$ cat config.mk
export PLATFORM = asap7
export DESIGN_NAME = pipeline_hazard_ctrl
export DESIGN_NICKNAME = d
export VERILOG_FILES = /design/src/rtl/pipeline_hazard_ctrl.sv
export SDC_FILE = /design/constraint.sdc
export NUM_CORES = 1
export LEC_CHECK = 0
export ABC_AREA = 1
export ABC_CLOCK_PERIOD_IN_PS = 395
export BUFFER_PORTS_ARGS = -buffer_cell BUFx2_ASAP7_75t_R
export CORE_MARGIN = 1
export CORE_UTILIZATION = 55
export CORNER = BC
export DETAILED_ROUTE_END_ITERATION = 16
export PLACE_DENSITY = 0.88
export SLEW_MARGIN = 20
export SYNTH_ARGS = -nofsm -noshare
export SYNTH_HDL_FRONTEND = slang
export SYNTH_SLANG_ARGS = --single-unit
$ cat constraint.sdc
# times in ps, capacitances in fF
create_clock -name clk -period 395 [get_ports clk]
set_input_delay 39.5 -clock clk [delete_from_list [all_inputs] [get_ports clk]]
set_output_delay 39.5 -clock clk [all_outputs]
set_load 3 [all_outputs]
$ cat src/rtl/pipeline_hazard_ctrl.sv
// Pipeline hazard controller: boot flush, taken-branch redirect, multi-cycle data-memory
// stalls with timeout abort, load-use interlock and a saturating stall counter.
module pipeline_hazard_ctrl #(
  parameter int BOOT_CYCLES = 4,
  parameter int MEM_TIMEOUT = 16,
  parameter int CNT_W       = 16
) (
  input  logic             clk,
  input  logic             rst_n,
  input  logic [4:0]       id_rs1,
  input  logic [4:0]       id_rs2,
  input  logic             id_use_rs1,
  input  logic             id_use_rs2,
  input  logic [4:0]       ex_rd,
  input  logic             ex_load,
  input  logic             ex_reg_write,
  input  logic             ex_mem_en,
  input  logic             ex_br_taken,
  input  logic             ex_jump,
  input  logic             dmem_ready,
  input  logic             perf_clr,
  output logic             stall_if,
  output logic             stall_id,
  output logic             stall_ex,
  output logic             bubble_ex,
  output logic             flush_id,
  output logic             pc_redirect,
  output logic             dmem_req,
  output logic             mem_abort,
  output logic             mem_err,
  output logic [CNT_W-1:0] stall_cnt
);

  localparam int BW = $clog2(BOOT_CYCLES + 1);
  localparam int WW = $clog2(MEM_TIMEOUT + 1);

  typedef enum logic [1:0] {
    ST_BOOT,
    ST_RUN,
    ST_MEM_WAIT
  } state_t;

  state_t           state_q, state_d;
  logic [BW-1:0]    boot_cnt_q, boot_cnt_d;
  logic [WW-1:0]    wait_cnt_q, wait_cnt_d;
  logic             mem_err_q, mem_err_d;
  logic [CNT_W-1:0] stall_cnt_q, stall_cnt_d;

  logic load_use;
  logic redirect;

  // x0 is hard-wired zero, so a load targeting it can never create a hazard.
  assign load_use = ex_load & ex_reg_write & (ex_rd != 5'd0) &
                    ((id_use_rs1 & (id_rs1 == ex_rd)) | (id_use_rs2 & (id_rs2 == ex_rd)));
  assign redirect = ex_br_taken | ex_jump;

  always_comb begin
    state_d     = state_q;
    boot_cnt_d  = boot_cnt_q;
    wait_cnt_d  = wait_cnt_q;
    mem_err_d   = mem_err_q;
    stall_if    = 1'b0;
    stall_id    = 1'b0;
    stall_ex    = 1'b0;
    bubble_ex   = 1'b0;
    flush_id    = 1'b0;
    pc_redirect = 1'b0;
    dmem_req    = 1'b0;
    mem_abort   = 1'b0;

    case (state_q)
      ST_BOOT: begin
        stall_if  = 1'b1;
        stall_id  = 1'b1;
        flush_id  = 1'b1;
        bubble_ex = 1'b1;
        if (boot_cnt_q == BW'(BOOT_CYCLES - 1)) begin
          boot_cnt_d = '0;
          state_d    = ST_RUN;
        end else begin
          boot_cnt_d = boot_cnt_q + 1'b1;
        end
      end

      ST_RUN: begin
        if (redirect) begin
          pc_redirect = 1'b1;
          flush_id    = 1'b1;
          bubble_ex   = 1'b1;
        end else if (ex_mem_en) begin
          dmem_req = 1'b1;
          if (dmem_ready) begin
            if (load_use) begin
              stall_if  = 1'b1;
              stall_id  = 1'b1;
              bubble_ex = 1'b1;
            end
          end else begin
            stall_if   = 1'b1;
            stall_id   = 1'b1;
            stall_ex   = 1'b1;
            wait_cnt_d = WW'(1);
            state_d    = ST_MEM_WAIT;
          end
        end else if (load_use) begin
          stall_if  = 1'b1;
          stall_id  = 1'b1;
          bubble_ex = 1'b1;
        end
      end

      ST_MEM_WAIT: begin
        dmem_req = 1'b1;
        if (dmem_ready) begin
          // The completing load may still feed the ID instruction.
          wait_cnt_d = '0;
          state_d    = ST_RUN;
          if (load_use) begin
            stall_if  = 1'b1;
            stall_id  = 1'b1;
            bubble_ex = 1'b1;
          end
        end else if (wait_cnt_q == WW'(MEM_TIMEOUT - 1)) begin
          mem_abort  = 1'b1;
          mem_err_d  = 1'b1;
          wait_cnt_d = '0;
          state_d    = ST_RUN;
        end else begin
          stall_if   = 1'b1;
          stall_id   = 1'b1;
          stall_ex   = 1'b1;
          wait_cnt_d = wait_cnt_q + 1'b1;
        end
      end

      default: begin
        state_d = ST_BOOT;
      end
    endcase
  end

  always_comb begin
    stall_cnt_d = stall_cnt_q;
    if (perf_clr) begin
      stall_cnt_d = '0;
    end else if (stall_if && (state_q != ST_BOOT) && (stall_cnt_q != {CNT_W{1'b1}})) begin
      stall_cnt_d = stall_cnt_q + 1'b1;
    end
  end

  always_ff @(posedge clk or negedge rst_n) begin
    if (!rst_n) begin
      state_q     <= ST_BOOT;
      boot_cnt_q  <= '0;
      wait_cnt_q  <= '0;
      mem_err_q   <= 1'b0;
      stall_cnt_q <= '0;
    end else begin
      state_q     <= state_d;
      boot_cnt_q  <= boot_cnt_d;
      wait_cnt_q  <= wait_cnt_d;
      mem_err_q   <= mem_err_d;
      stall_cnt_q <= stall_cnt_d;
    end
  end

  assign mem_err   = mem_err_q;
  assign stall_cnt = stall_cnt_q;

endmodule

==> Implementation_results.wiki, run 1 <==
{| class="wikitable"
! Metric !! Value
|-
| Most used standard cell by instance count after synthesis || INVx1
|-
| DRC violations left || 0
|-
| Via count of the first global-routing pass || 2350
|-
| Max transition margin || roughly 62%
|-
| Critical setup path kind || reg -> reg
|-
| Ratio of cells with drive above 1 in the final layout || 36.7%
|-
| Min-Delay Path Class || in -> async
|-
| Setup Viol. Count Final || 0
|-
| Post-Syn Instances || 260
|-
| Worst slack, placed || around 120 ps
|-
| Critical Path Sink Type || register
|-
| Cell chosen for the clock root || BUFx2
|-
| Number of H-tree branching levels || 1
|-
| Layout Nets || 362
|-
| Leakage power summed over all cells || 23.5 nW
|-
| Count of cell types in the netlist || 36
|-
| Post-DRT Antenna Nets || 0
|-
| Overall routed net length || just under 600 um
|-
| Floorplan row count || 29
|-
| Vias per Instance || ~5.9
|-
| Starting DRC count in detailed routing || 36
|-
| Biggest area consumer among synthesized cells || DFFASRHQNx1
|-
| Reg-to-reg critical path startpoint || stall_cnt[0]$_DFFE_PN0P_
|-
| Total I/O pin count || between 50 and 60
|-
| Period Utilization, post-route || approximately 70%
|-
| Highest achievable clock rate || approximately 3600 MHz
|-
| Synth top area share || 28.0%
|-
| Clock Sink Count || 27
|-
| #FFs+latches synth || 27
|-
| Startpoint kind of the worst setup timing path || register
|-
| WL/cell || between 1.5 and 2 um
|-
| Buffer levels on the longest clock path || 2
|-
| Post-Synthesis Mean Instance Area || roughly 0.14 um2
|-
| Synth area leaders || DFFASRHQNx1 28%, NAND3x2 8.0%, OAI21x1 7.0%
|-
| Final Critical Period || around 280 ps
|-
| Clock insertion delay at the later pin of the skew report || approximately 38 ps
|-
| Antenna diodes || 0
|-
| Syn-to-layout area delta || 16.4%
|-
| Clock tree from TritonCTS || done
|-
| Setup repair after global routing missed its margin || no
|-
| Core Box Area || 63.4 um2
|-
| Peak VDD IR || about 1.9 mV
|-
| MaxCap Viol Count || 0
|-
| Detailed-routing iteration count for the pre-antenna-repair pass || 3
|-
| Largest fanout of any net on the critical path || 15
|-
| Die span in y || about 10 um
|-
| Port Buffers || 50
|-
| Area enclosed by the die boundary || a little over 100 um2
|-
| Area of the multi-input gates || between 20 and 25 um2
|-
| Initial standard-cell utilization of the core || a little under three fifths
|-
| Proportion of register bits with asynchronous set or reset after synthesis || 100%
|-
| Clock edge transition at the registers on the reported setup and hold paths || 34 ps
|-
| Final count of hold timing violations || 0
|-
| Power per cell area || ~6500 nW/um2
|-
| Fill cells || between 300 and 400
|-
| Summed area of non-filler cells in the final layout || 42.5 um2
|-
| Outcome || completed
|-
| First-pass GRT wire length || 1020 um
|-
| Warning count from the yosys run || 1
|-
| Area after detailed placement || around 42 um2
|-
| Register cell area after layout || between 10 and 15 um2
|-
| # resized after CTS || 0
|-
| Max Clock Skew || ~3.9 ps
|-
| Global placer's final weighted congestion || 0.564
|-
| Most used standard cells in the synthesized netlist || 35 x INVx1, 27 x DFFASRHQNx1, 26 x NAND2x1
|-
| Fin Setup TNS || 0 ps
|-
| CP required || 420 ps
|-
| Cts bufs inserted || 3
|-
| Die outline width || 10.1 um
|-
| Signal arrival time at the worst endpoint || slightly above 300 ps
|-
| Post-route setup slack || 118 ps
|-
| Final Max Slew Viols || 0
|-
| Post-DP HPWL || between 400 and 500 um
|-
| Proportion of synthesized chip area in sequential cells || 28.0%
|-
| Post-synthesis cell area || 36.5 um2
|-
| Total track usage || under 10%
|-
| Pin count of the biggest net entering global routing || 28
|-
| GRT Residual Overflow || 0
|-
| Timing startpoint of the critical path || stall_cnt[0]$_DFFE_PN0P_
|-
| Quantity of hold-fixing buffers added after cts || 0
|-
| Slew at the pin closest to its max-slew limit || between 100 and 150 ps
|-
| Setup bufs post-CTS || 0
|-
| Most frequently used flop master after synthesis || DFFASRHQNx1
|-
| Total via count after detailed routing || 2331
|}
==> power by group <==
part / internal, mW / switching, mW
combinational: 0.0471 / 0.0708
clock: 0.0278 / 0.0317
sequential: 0.0855 / 0.0130
total: 0.160 / 0.115
==> layout make-up <==
cell class              instances  area share [%]
multi-input cells             183            54.3
flip-flops and latches         27            24.1
repair buffers                 53            9.33
inverters                      41            4.50
well taps                      58            3.98
tie cells                      27            2.78
clock buffers                   4            1.06
==> sequential cells by signal (all words and copies together) (netlist names) <==
register and count:
boot_cnt_q 3, mem_err 1, state_q 2, stall_cnt 16, wait_cnt_q 5
==> final timing paths <==
check / depth (start not counted) / slack, ps / end
setup / recovery: 8 / 118 / stall_cnt[14]$_DFFE_PN0P_
hold / removal: 1 / 10 / stall_cnt[5]$_DFFE_PN0P_
setup reg to reg: 8 / 118 / stall_cnt[14]$_DFFE_PN0P_
hold reg to reg: 1 / 37 / boot_cnt_q[2]$_DFFE_PN0P_
max in group asynchronous: 1 / 365 / stall_cnt[14]$_DFFE_PN0P_
min in group clk: 4 / 33 / wait_cnt_q[0]$_DFFE_PN0P_
==> per-stage QoR <==
stage	hold slack [ps]	std cells	util (%)	power [mW]
finish	9.96	393	67.0	0.276
global route	9.24	393	67.0	0.286
CTS	9.29	393	67.0	0.277
detailed placement	36.9	389	66.3	0.219
global placement	36.5	389	66.3	0.217
floorplan	22.6	286	-	0.200
==> cells by family after synthesis <==
group / after synthesis / synth area share (%)
buf+inv: 49 / 8.71
simple gates: 112 / 38.1
compound gates: 51 / 15.9
xor+xnor: 20 / 9.15
other cells: 1 / 0.120
flops: 27 / 28.0
==> worst max-delay path: stages (launching register included) <==
cell and delay [ps]:
DFFASRHQNx1 62, NOR2x2 23, NAND3x2 21, NOR3x1 22, NAND3x1 30, OAI21x1 12, AOI21x1 56, OAI21x1 19
NAND2x2 12
==> placed cells by master (no fill, tap or decap), types with 10 or more instances in the layout <==
| master | n |
|---|---|
| BUFx2 | 53 |
| INVx1 | 35 |
| DFFASRHQNx1 | 27 |
| TIEHIx1 | 27 |
| NAND2x1 | 26 |
| OAI21x1 | 22 |
| NOR2x1 | 19 |
| NAND2x2 | 13 |
| AND3x1 | 11 |
| NAND3x1 | 10 |
| NAND3x2 | 10 |
==> layer usage <==
| layer | up-vias | wire [um] | GRT usage, % | share of wire (%) |
|---|---|---|---|---|
| M5 | 0 | 24 | 2.58 | 4.1 |
| M7 | - | 0 | 0 | 0 |
| M1 | 925 | - | - | - |
| M6 | 0 | 0 | 0 | 0 |
| M3 | 127 | 305 | 15.5 | 52 |
| M2 | 1254 | 193 | 16.0 | 33 |
| M4 | 25 | 68 | 3.00 | 12 |
(Power assumes the default switching activity.)
==> run 2: changes to the inputs <==
Settings changed: ABC_CLOCK_PERIOD_IN_PS 395 to 280.
Clock period 395 ps to 280 ps, I/O delays scaled along.
==> Implementation_results.wiki, run 2 (synthesized netlist as in run 1, its figures left out) <==
{| class="wikitable"
! Metric !! Value
|-
| Max transition margin || 59.4% (was 62.4%)
|-
| Startpoint kind of the worst setup timing path || register (unchanged)
|-
| Max Clock Skew || 3.41 ps (was 3.86 ps)
|-
| Cells after DPL || 391 (was 389)
|-
| Total track usage || 7.46% (was 7.61%)
|-
| Cells on worst reg2reg path || 9 (was 8)
|-
| Syn-to-layout area delta || 16.6% (was 16.4%)
|-
| Period Utilization, post-route || just over 90%
|-
| Peak VDD IR || 2.79 mV (was 1.94 mV)
|-
| Post-DP HPWL || 483 um (was 488 um)
|-
| Cell chosen for the clock root || BUFx2 (unchanged)
|-
| Number of flip-flops under the largest register name || 16 (unchanged)
|-
| Slew at the pin closest to its max-slew limit || 130 ps (was 120 ps)
|-
| RR Endpoint || stall_cnt[14]$_DFFE_PN0P_ (unchanged)
|-
| Highest achievable clock rate || ~3800 MHz
|-
| Die span in y || 10.1 um (unchanged)
|-
| Reg-to-reg critical path startpoint || stall_cnt[0]$_DFFE_PN0P_ (unchanged)
|-
| Clock Sink Count || 27 (unchanged)
|-
| Area enclosed by the die boundary || 103 um2 (unchanged)
|-
| Timing startpoint of the critical path || state_q[0]$_DFFE_PN0P_ (was stall_cnt[0]$_DFFE_PN0P_)
|-
| GRT Residual Overflow || 0 (unchanged)
|-
| Most frequent cells in the layout || 55 x BUFx2, 35 x INVx1, 27 x DFFASRHQNx1, 27 x TIEHIx1, 26 x NAND2x1 (was 53 x BUFx2, 35 x INVx1, 27 x DFFASRHQNx1, 27 x TIEHIx1, 26 x NAND2x1)
|-
| Area of the multi-input gates || 23.1 um2 (unchanged)
|-
| Worst slack, placed || 42.0 ps (was 120 ps)
|-
| Quantity of hold-fixing buffers added after cts || 1 (was 0)
|-
| Total I/O pin count || 51 (unchanged)
|-
| Summed area of non-filler cells in the final layout || 42.6 um2 (was 42.5 um2)
|-
| Pin count of the biggest net entering global routing || 28 (unchanged)
|-
| Via count of the first global-routing pass || 2289 (was 2350)
|-
| Setup bufs post-CTS || 0 (unchanged)
|-
| Leakage power summed over all cells || 23.5 nW (about the same)
|-
| Buffer levels on the longest clock path || 2 (unchanged)
|-
| Final Max Slew Viols || 0 (unchanged)
|-
| Number of non-filler instances in the completed layout || 396 (was 393)
|-
| Number of H-tree branching levels || 1 (unchanged)
|-
| Ratio of cells with drive above 1 in the final layout || 37.3% (was 36.7%)
|-
| Vias per Instance || 5.92 (was 5.93)
|-
| Critical Path Sink Type || primary output (was register)
|-
| Min-Delay Path Class || in -> async (unchanged)
|-
| Signal arrival time at the worst endpoint || 233 ps (was 302 ps)
|-
| DRC violations left || 0 (unchanged)
|-
| Clock tree from TritonCTS || done (unchanged)
|-
| M3 routed wirelength || 281 um (was 305 um)
|-
| Initial standard-cell utilization of the core || 57.6% (unchanged)
|-
| Overall power consumption || 369 uW (was 276 uW)
|-
| M4 Routed Length || 62 um (was 68 um)
|-
| Critical setup path kind || reg -> out (was reg -> reg)
|-
| Total via count after detailed routing || 2343 (was 2331)
|-
| # resized after CTS || 0 (unchanged)
|-
| M2 Routed Length || 205 um (was 193 um)
|-
| CP required || 252 ps (was 420 ps)
|-
| Clock insertion delay at the later pin of the skew report || 37 ps (was 38 ps)
|-
| Core Box Area || 63.4 um2 (unchanged)
|-
| Power per cell area || 8670 nW/um2 (was 6490 nW/um2)
|-
| Fill cells || 340 (unchanged)
|-
| Global placer's final weighted congestion || 0.565 (was 0.564)
|-
| Overall routed net length || 573 um (was 591 um)
|-
| Starting DRC count in detailed routing || 24 (was 36)
|-
| Area after detailed placement || 42.2 um2 (was 42.0 um2)
|-
| First-pass GRT wire length || 992 um (was 1020 um)
|-
| Setup slack on the worst flop-to-flop path || 35 ps (was 118 ps)
|-
| Largest fanout of any net on the critical path || 7 (was 15)
|-
| Post-route setup slack || 18.7 ps (was 118 ps)
|-
| Layout Nets || 365 (was 362)
|-
| Register cell area after layout || 10.2 um2 (unchanged)
|-
| Outcome || completed (unchanged)
|-
| Die outline width || 10.1 um (unchanged)
|-
| Fin Setup TNS || 0 ps (unchanged)
|-
| Antenna diodes || 0 (unchanged)
|-
| Setup Viol. Count Final || 0 (unchanged)
|-
| Final Critical Period || about 260 ps
|-
| MaxCap Viol Count || 0 (unchanged)
|-
| Leading cell type in the layout, fill and taps excluded || BUFx2 (unchanged)
|-
| Floorplan row count || 29 (unchanged)
|-
| Final count of hold timing violations || 0 (unchanged)
|-
| Post-DRT Antenna Nets || 0 (unchanged)
|-
| WL/cell || 1.45 um (was 1.50 um)
|-
| Detailed-routing iteration count for the pre-antenna-repair pass || 3 (unchanged)
|-
| Cts bufs inserted || 3 (unchanged)
|-
| Port Buffers || 50 (unchanged)
|-
| Clock edge transition at the registers on the reported setup and hold paths || 33 ps (was 34 ps)
|-
| Setup repair after global routing missed its margin || no (unchanged)
|}
## run 2: changes by cell type in the layout (fill, tap and decap cells not counted)
cell,delta
BUFx2,+2
BUFx3,+2
BUFx12,-1
## run 2: worst max-delay path by stage
stage | to | depth (start not counted)
final | stall_id | 7
after global routing | stall_id | 6
after CTS | stall_id | 7
after detailed placement | stall_cnt[6]$_DFFE_PN0P_ | 9
after global placement | stall_cnt[8]$_DFFE_PN0P_ | 9
after floorplan | stall_cnt[10]$_DFFE_PN0P_ | 9
## run 2: through the flow
step           utilization [%]  hold WS, ps
2_1_floorplan                -         11.1
3_3_place_gp              66.6         36.0
3_5_place_dp              66.6         37.4
4_1_cts                   67.1         9.82
5_1_grt                   67.1         8.79
6_report                  67.1         10.0
## run 2: worst max-delay path, cell delays in order (launching register included)
cell and delay [ps]:
DFFASRHQNx1 66, NOR2x2 19, INVx3 7, OR3x2 31, NAND3x1 19, AOI21x1 17, NAND2x1 15, BUFx2 19
## run 2: power breakdown
group | switching [mW] | internal, mW | leakage, nW
registers | 0.0178 | 0.121 | 2.82
logic | 0.100 | 0.0682 | 20.5
clock network | 0.0429 | 0.0193 | 0.174
## run 2: routing by layer
layer  vias to the layer above  share of wire [%]  track usage (%)
M3                         122                 49             14.6
M5                           0                4.0             2.58
M7                           -                  0                0
M4                          23                 11             2.64
M1                         929                  -                -
M2                        1269                 36             16.7
M6                           0                  0                0
## run 2: layout make-up
| type | count | share of cell area [%] |
|---|---|---|
| multi-input cells | 183 | 54.1 |
| tie cells | 27 | 2.77 |
| inverters | 41 | 4.49 |
| flip-flops and latches | 27 | 24.0 |
| clock buffers | 4 | 0.685 |
| repair buffers | 56 | 9.90 |
| well taps | 58 | 3.97 |
==> run 3: changes to the inputs <==
Settings changed: CAP_MARGIN set to 0, MAX_ROUTING_LAYER set to M5, REMOVE_ABC_BUFFERS set to 1.
==> Implementation_results.wiki, run 3 (synthesized netlist as in run 1, its figures left out) <==
{| class="wikitable"
! Metric !! Value
|-
| Outcome || completed (unchanged)
|-
| Power per cell area || 8700 nW/um2 (was 8670 nW/um2)
|-
| M2 Routed Length || 208 um (was 205 um)
|-
| Number of non-filler instances in the completed layout || 395 (was 396)
|-
| Setup Viol. Count Final || 0 (unchanged)
|-
| Overall routed net length || 571 um (was 573 um)
|-
| Max transition margin || 68.4% (was 59.4%)
|-
| Clock insertion delay at the later pin of the skew report || 39 ps (was 37 ps)
|-
| Largest fanout of any net on the critical path || 5 (was 7)
|-
| Number of H-tree branching levels || 1 (unchanged)
|-
| Cts bufs inserted || 3 (unchanged)
|-
| Clock edge transition at the registers on the reported setup and hold paths || 37 ps (was 33 ps)
|-
| Final Max Slew Viols || 0 (unchanged)
|-
| Final Critical Period || 260 ps (was 261 ps)
|-
| Die outline width || 10.1 um (unchanged)
|-
| Cell internal power dissipation || 206 uW (was 208 uW)
|-
| Port Buffers || 50 (unchanged)
|-
| Global placer's final weighted congestion || 0.572 (was 0.565)
|-
| Ratio of cells with drive above 1 in the final layout || 37.1% (was 37.3%)
|-
| Hold slack || 6.91 ps (was 10.0 ps)
|-
| Final count of hold timing violations || 0 (unchanged)
|-
| Critical setup path kind || reg -> out (unchanged)
|-
| Sequential cell fraction of total power || 37.5% (about the same)
|-
| Leakage power summed over all cells || 23.5 nW (about the same)
|-
| WL/cell || 1.45 um (about the same)
|-
| Total via count after detailed routing || 2324 (was 2343)
|-
| M4 Routed Length || 44 um (was 62 um)
|-
| Peak VDD IR || 2.84 mV (was 2.79 mV)
|-
| Setup repair after global routing missed its margin || no (unchanged)
|-
| Area enclosed by the die boundary || 103 um2 (unchanged)
|-
| DRC violations left || 0 (unchanged)
|-
| Syn-to-layout area delta || 16.4% (was 16.6%)
|-
| Layout Nets || 364 (was 365)
|-
| Part of the power in combinational logic || 45.2% (was 45.6%)
|-
| Max Clock Skew || 4.70 ps (was 3.41 ps)
|-
| Core Box Area || 63.4 um2 (unchanged)
|-
| Total I/O pin count || 51 (unchanged)
|-
| Starting DRC count in detailed routing || 44 (was 24)
|-
| Die span in y || 10.1 um (unchanged)
|-
| Net Sw Frac || 44.4% (was 43.6%)
|-
| Initial standard-cell utilization of the core || 57.6% (unchanged)
|-
| # resized after CTS || 0 (unchanged)
|-
| RR Endpoint || stall_cnt[13]$_DFFE_PN0P_ (was stall_cnt[14]$_DFFE_PN0P_)
|-
| Clock Sink Count || 27 (unchanged)
|-
| Number of flip-flops under the largest register name || 16 (unchanged)
|-
| Clock tree from TritonCTS || done (unchanged)
|-
| Buffer levels on the longest clock path || 2 (unchanged)
|-
| Period Utilization, post-route || 93.0% (was 93.3%)
|-
| Vias per Instance || 5.88 (was 5.92)
|-
| CP required || 252 ps (about the same)
|-
| First-pass GRT wire length || 999 um (was 992 um)
|-
| Antenna diodes || 0 (unchanged)
|-
| Cells on worst reg2reg path || 9 (unchanged)
|-
| Slew at the pin closest to its max-slew limit || 101 ps (was 130 ps)
|-
| Detailed-routing iteration count for the pre-antenna-repair pass || 3 (unchanged)
|-
| Post-DRT Antenna Nets || 0 (unchanged)
|-
| Startpoint kind of the worst setup timing path || register (unchanged)
|-
| Total track usage || 9.58% (was 7.46%)
|-
| Leading cell type in the layout, fill and taps excluded || BUFx2 (unchanged)
|-
| Cells after DPL || 390 (was 391)
|-
| Critical Path Sink Type || primary output (unchanged)
|-
| Cell chosen for the clock root || BUFx2 (unchanged)
|-
| MaxCap Viol Count || 0 (unchanged)
|-
| Timing startpoint of the critical path || state_q[1]$_DFFE_PN0P_ (was state_q[0]$_DFFE_PN0P_)
|-
| M3 routed wirelength || 290 um (was 281 um)
|-
| Post-DP HPWL || 474 um (was 483 um)
|-
| Fraction of power consumed by the clock network || 17.4% (was 16.8%)
|-
| GRT Residual Overflow || 0 (unchanged)
|-
| Highest achievable clock rate || 3840 MHz (was 3830 MHz)
|-
| Most frequent cells in the layout || 54 x BUFx2, 35 x INVx1, 27 x DFFASRHQNx1, 27 x TIEHIx1, 26 x NAND2x1 (was 55 x BUFx2, 35 x INVx1, 27 x DFFASRHQNx1, 27 x TIEHIx1, 26 x NAND2x1)
|-
| Setup slack on the worst flop-to-flop path || 35 ps (about the same)
|-
| Net switching power of the design || 164 uW (was 161 uW)
|-
| Floorplan row count || 29 (unchanged)
|-
| Via count of the first global-routing pass || 2376 (was 2289)
|-
| Signal arrival time at the worst endpoint || 232 ps (was 233 ps)
|-
| Overall power consumption || 370 uW (was 369 uW)
|-
| Reg-to-reg critical path startpoint || stall_cnt[0]$_DFFE_PN0P_ (unchanged)
|-
| Pin count of the biggest net entering global routing || 28 (unchanged)
|-
| Min-Delay Path Class || in -> async (unchanged)
|-
| Fin Setup TNS || 0 ps (unchanged)
|}
run 3: cell count changes in the layout (fill, tap and decap cells not counted):
cell / change
BUFx2: -1
BUFx3: -1
INVx4: +1
run 3: power by group through the flow:
stage,registers (mW),logic [mW],clock network [mW]
after floorplan,0.140,0.129,0
after global placement,0.141,0.166,0
after detailed placement,0.142,0.168,0
after CTS,0.139,0.168,0.0653
after global routing,0.140,0.175,0.0689
final,0.139,0.167,0.0642
run 3: repair_timing:
action / 4_1_cts / 5_1_grt
endpoints found under the hold margin: 25 / 0
setup endpoints to repair: 0 / 0
hold buffers: 1 / 0
setup buffers: 0 / 0
run 3: stage by stage:
| stage | worst slack [ps] | cell area (um2) | utilization, % |
|---|---|---|---|
| 2_1_floorplan | 3.17 | 36.4 | - |
| 3_5_place_dp | 40.9 | 42.1 | 66.4 |
| 4_1_cts | 18.7 | 42.5 | 67.0 |
| 5_1_grt | 10.6 | 42.5 | 67.0 |
| 3_3_place_gp | 45.1 | 42.1 | 66.4 |
| 6_report | 19.5 | 42.5 | 67.0 |
run 3: critical path, stage by stage, from the launching register on:
cell         delay, ps
DFFASRHQNx1         54
INVx2               15
AND3x2              31
OAI21x1             24
NAND3x1             20
AOI21x1             16
NAND2x1             14
BUFx2               19
run 3: area by class of cell:
| type | count | area, um2 |
|---|---|---|
| clock buffer | 3 | 0.219 |
| clock inverter | 1 | 0.0875 |
| fill | 360 | 20.9 |
| inverter | 41 | 1.91 |
| multi-input combinational | 183 | 23.1 |
| sequential | 27 | 10.2 |
| tap | 58 | 1.69 |
| tie | 27 | 1.18 |
| timing repair buffer | 55 | 4.13 |
run 3: worst max-delay path by stage:
stage | endpoint | slack, ps | cells after the start
2_1_floorplan | stall_cnt[0]$_DFFE_PN0P_ | 3 | 8
3_3_place_gp | stall_cnt[5]$_DFFE_PN0P_ | 45 | 9
3_5_place_dp | stall_cnt[7]$_DFFE_PN0P_ | 41 | 9
4_1_cts | stall_id | 19 | 7
5_1_grt | stall_id | 11 | 7
6_report | stall_id | 20 | 7
run 3: routing by layer:
metal	track usage, %	vias to the layer above	part of all wire, %
M1	-	929	-
M2	16.5	1247	36
M3	15.2	120	51
M4	1.46	28	7.7
M5	2.45	0	4.9
M6	-	0	0
M7	-	-	0
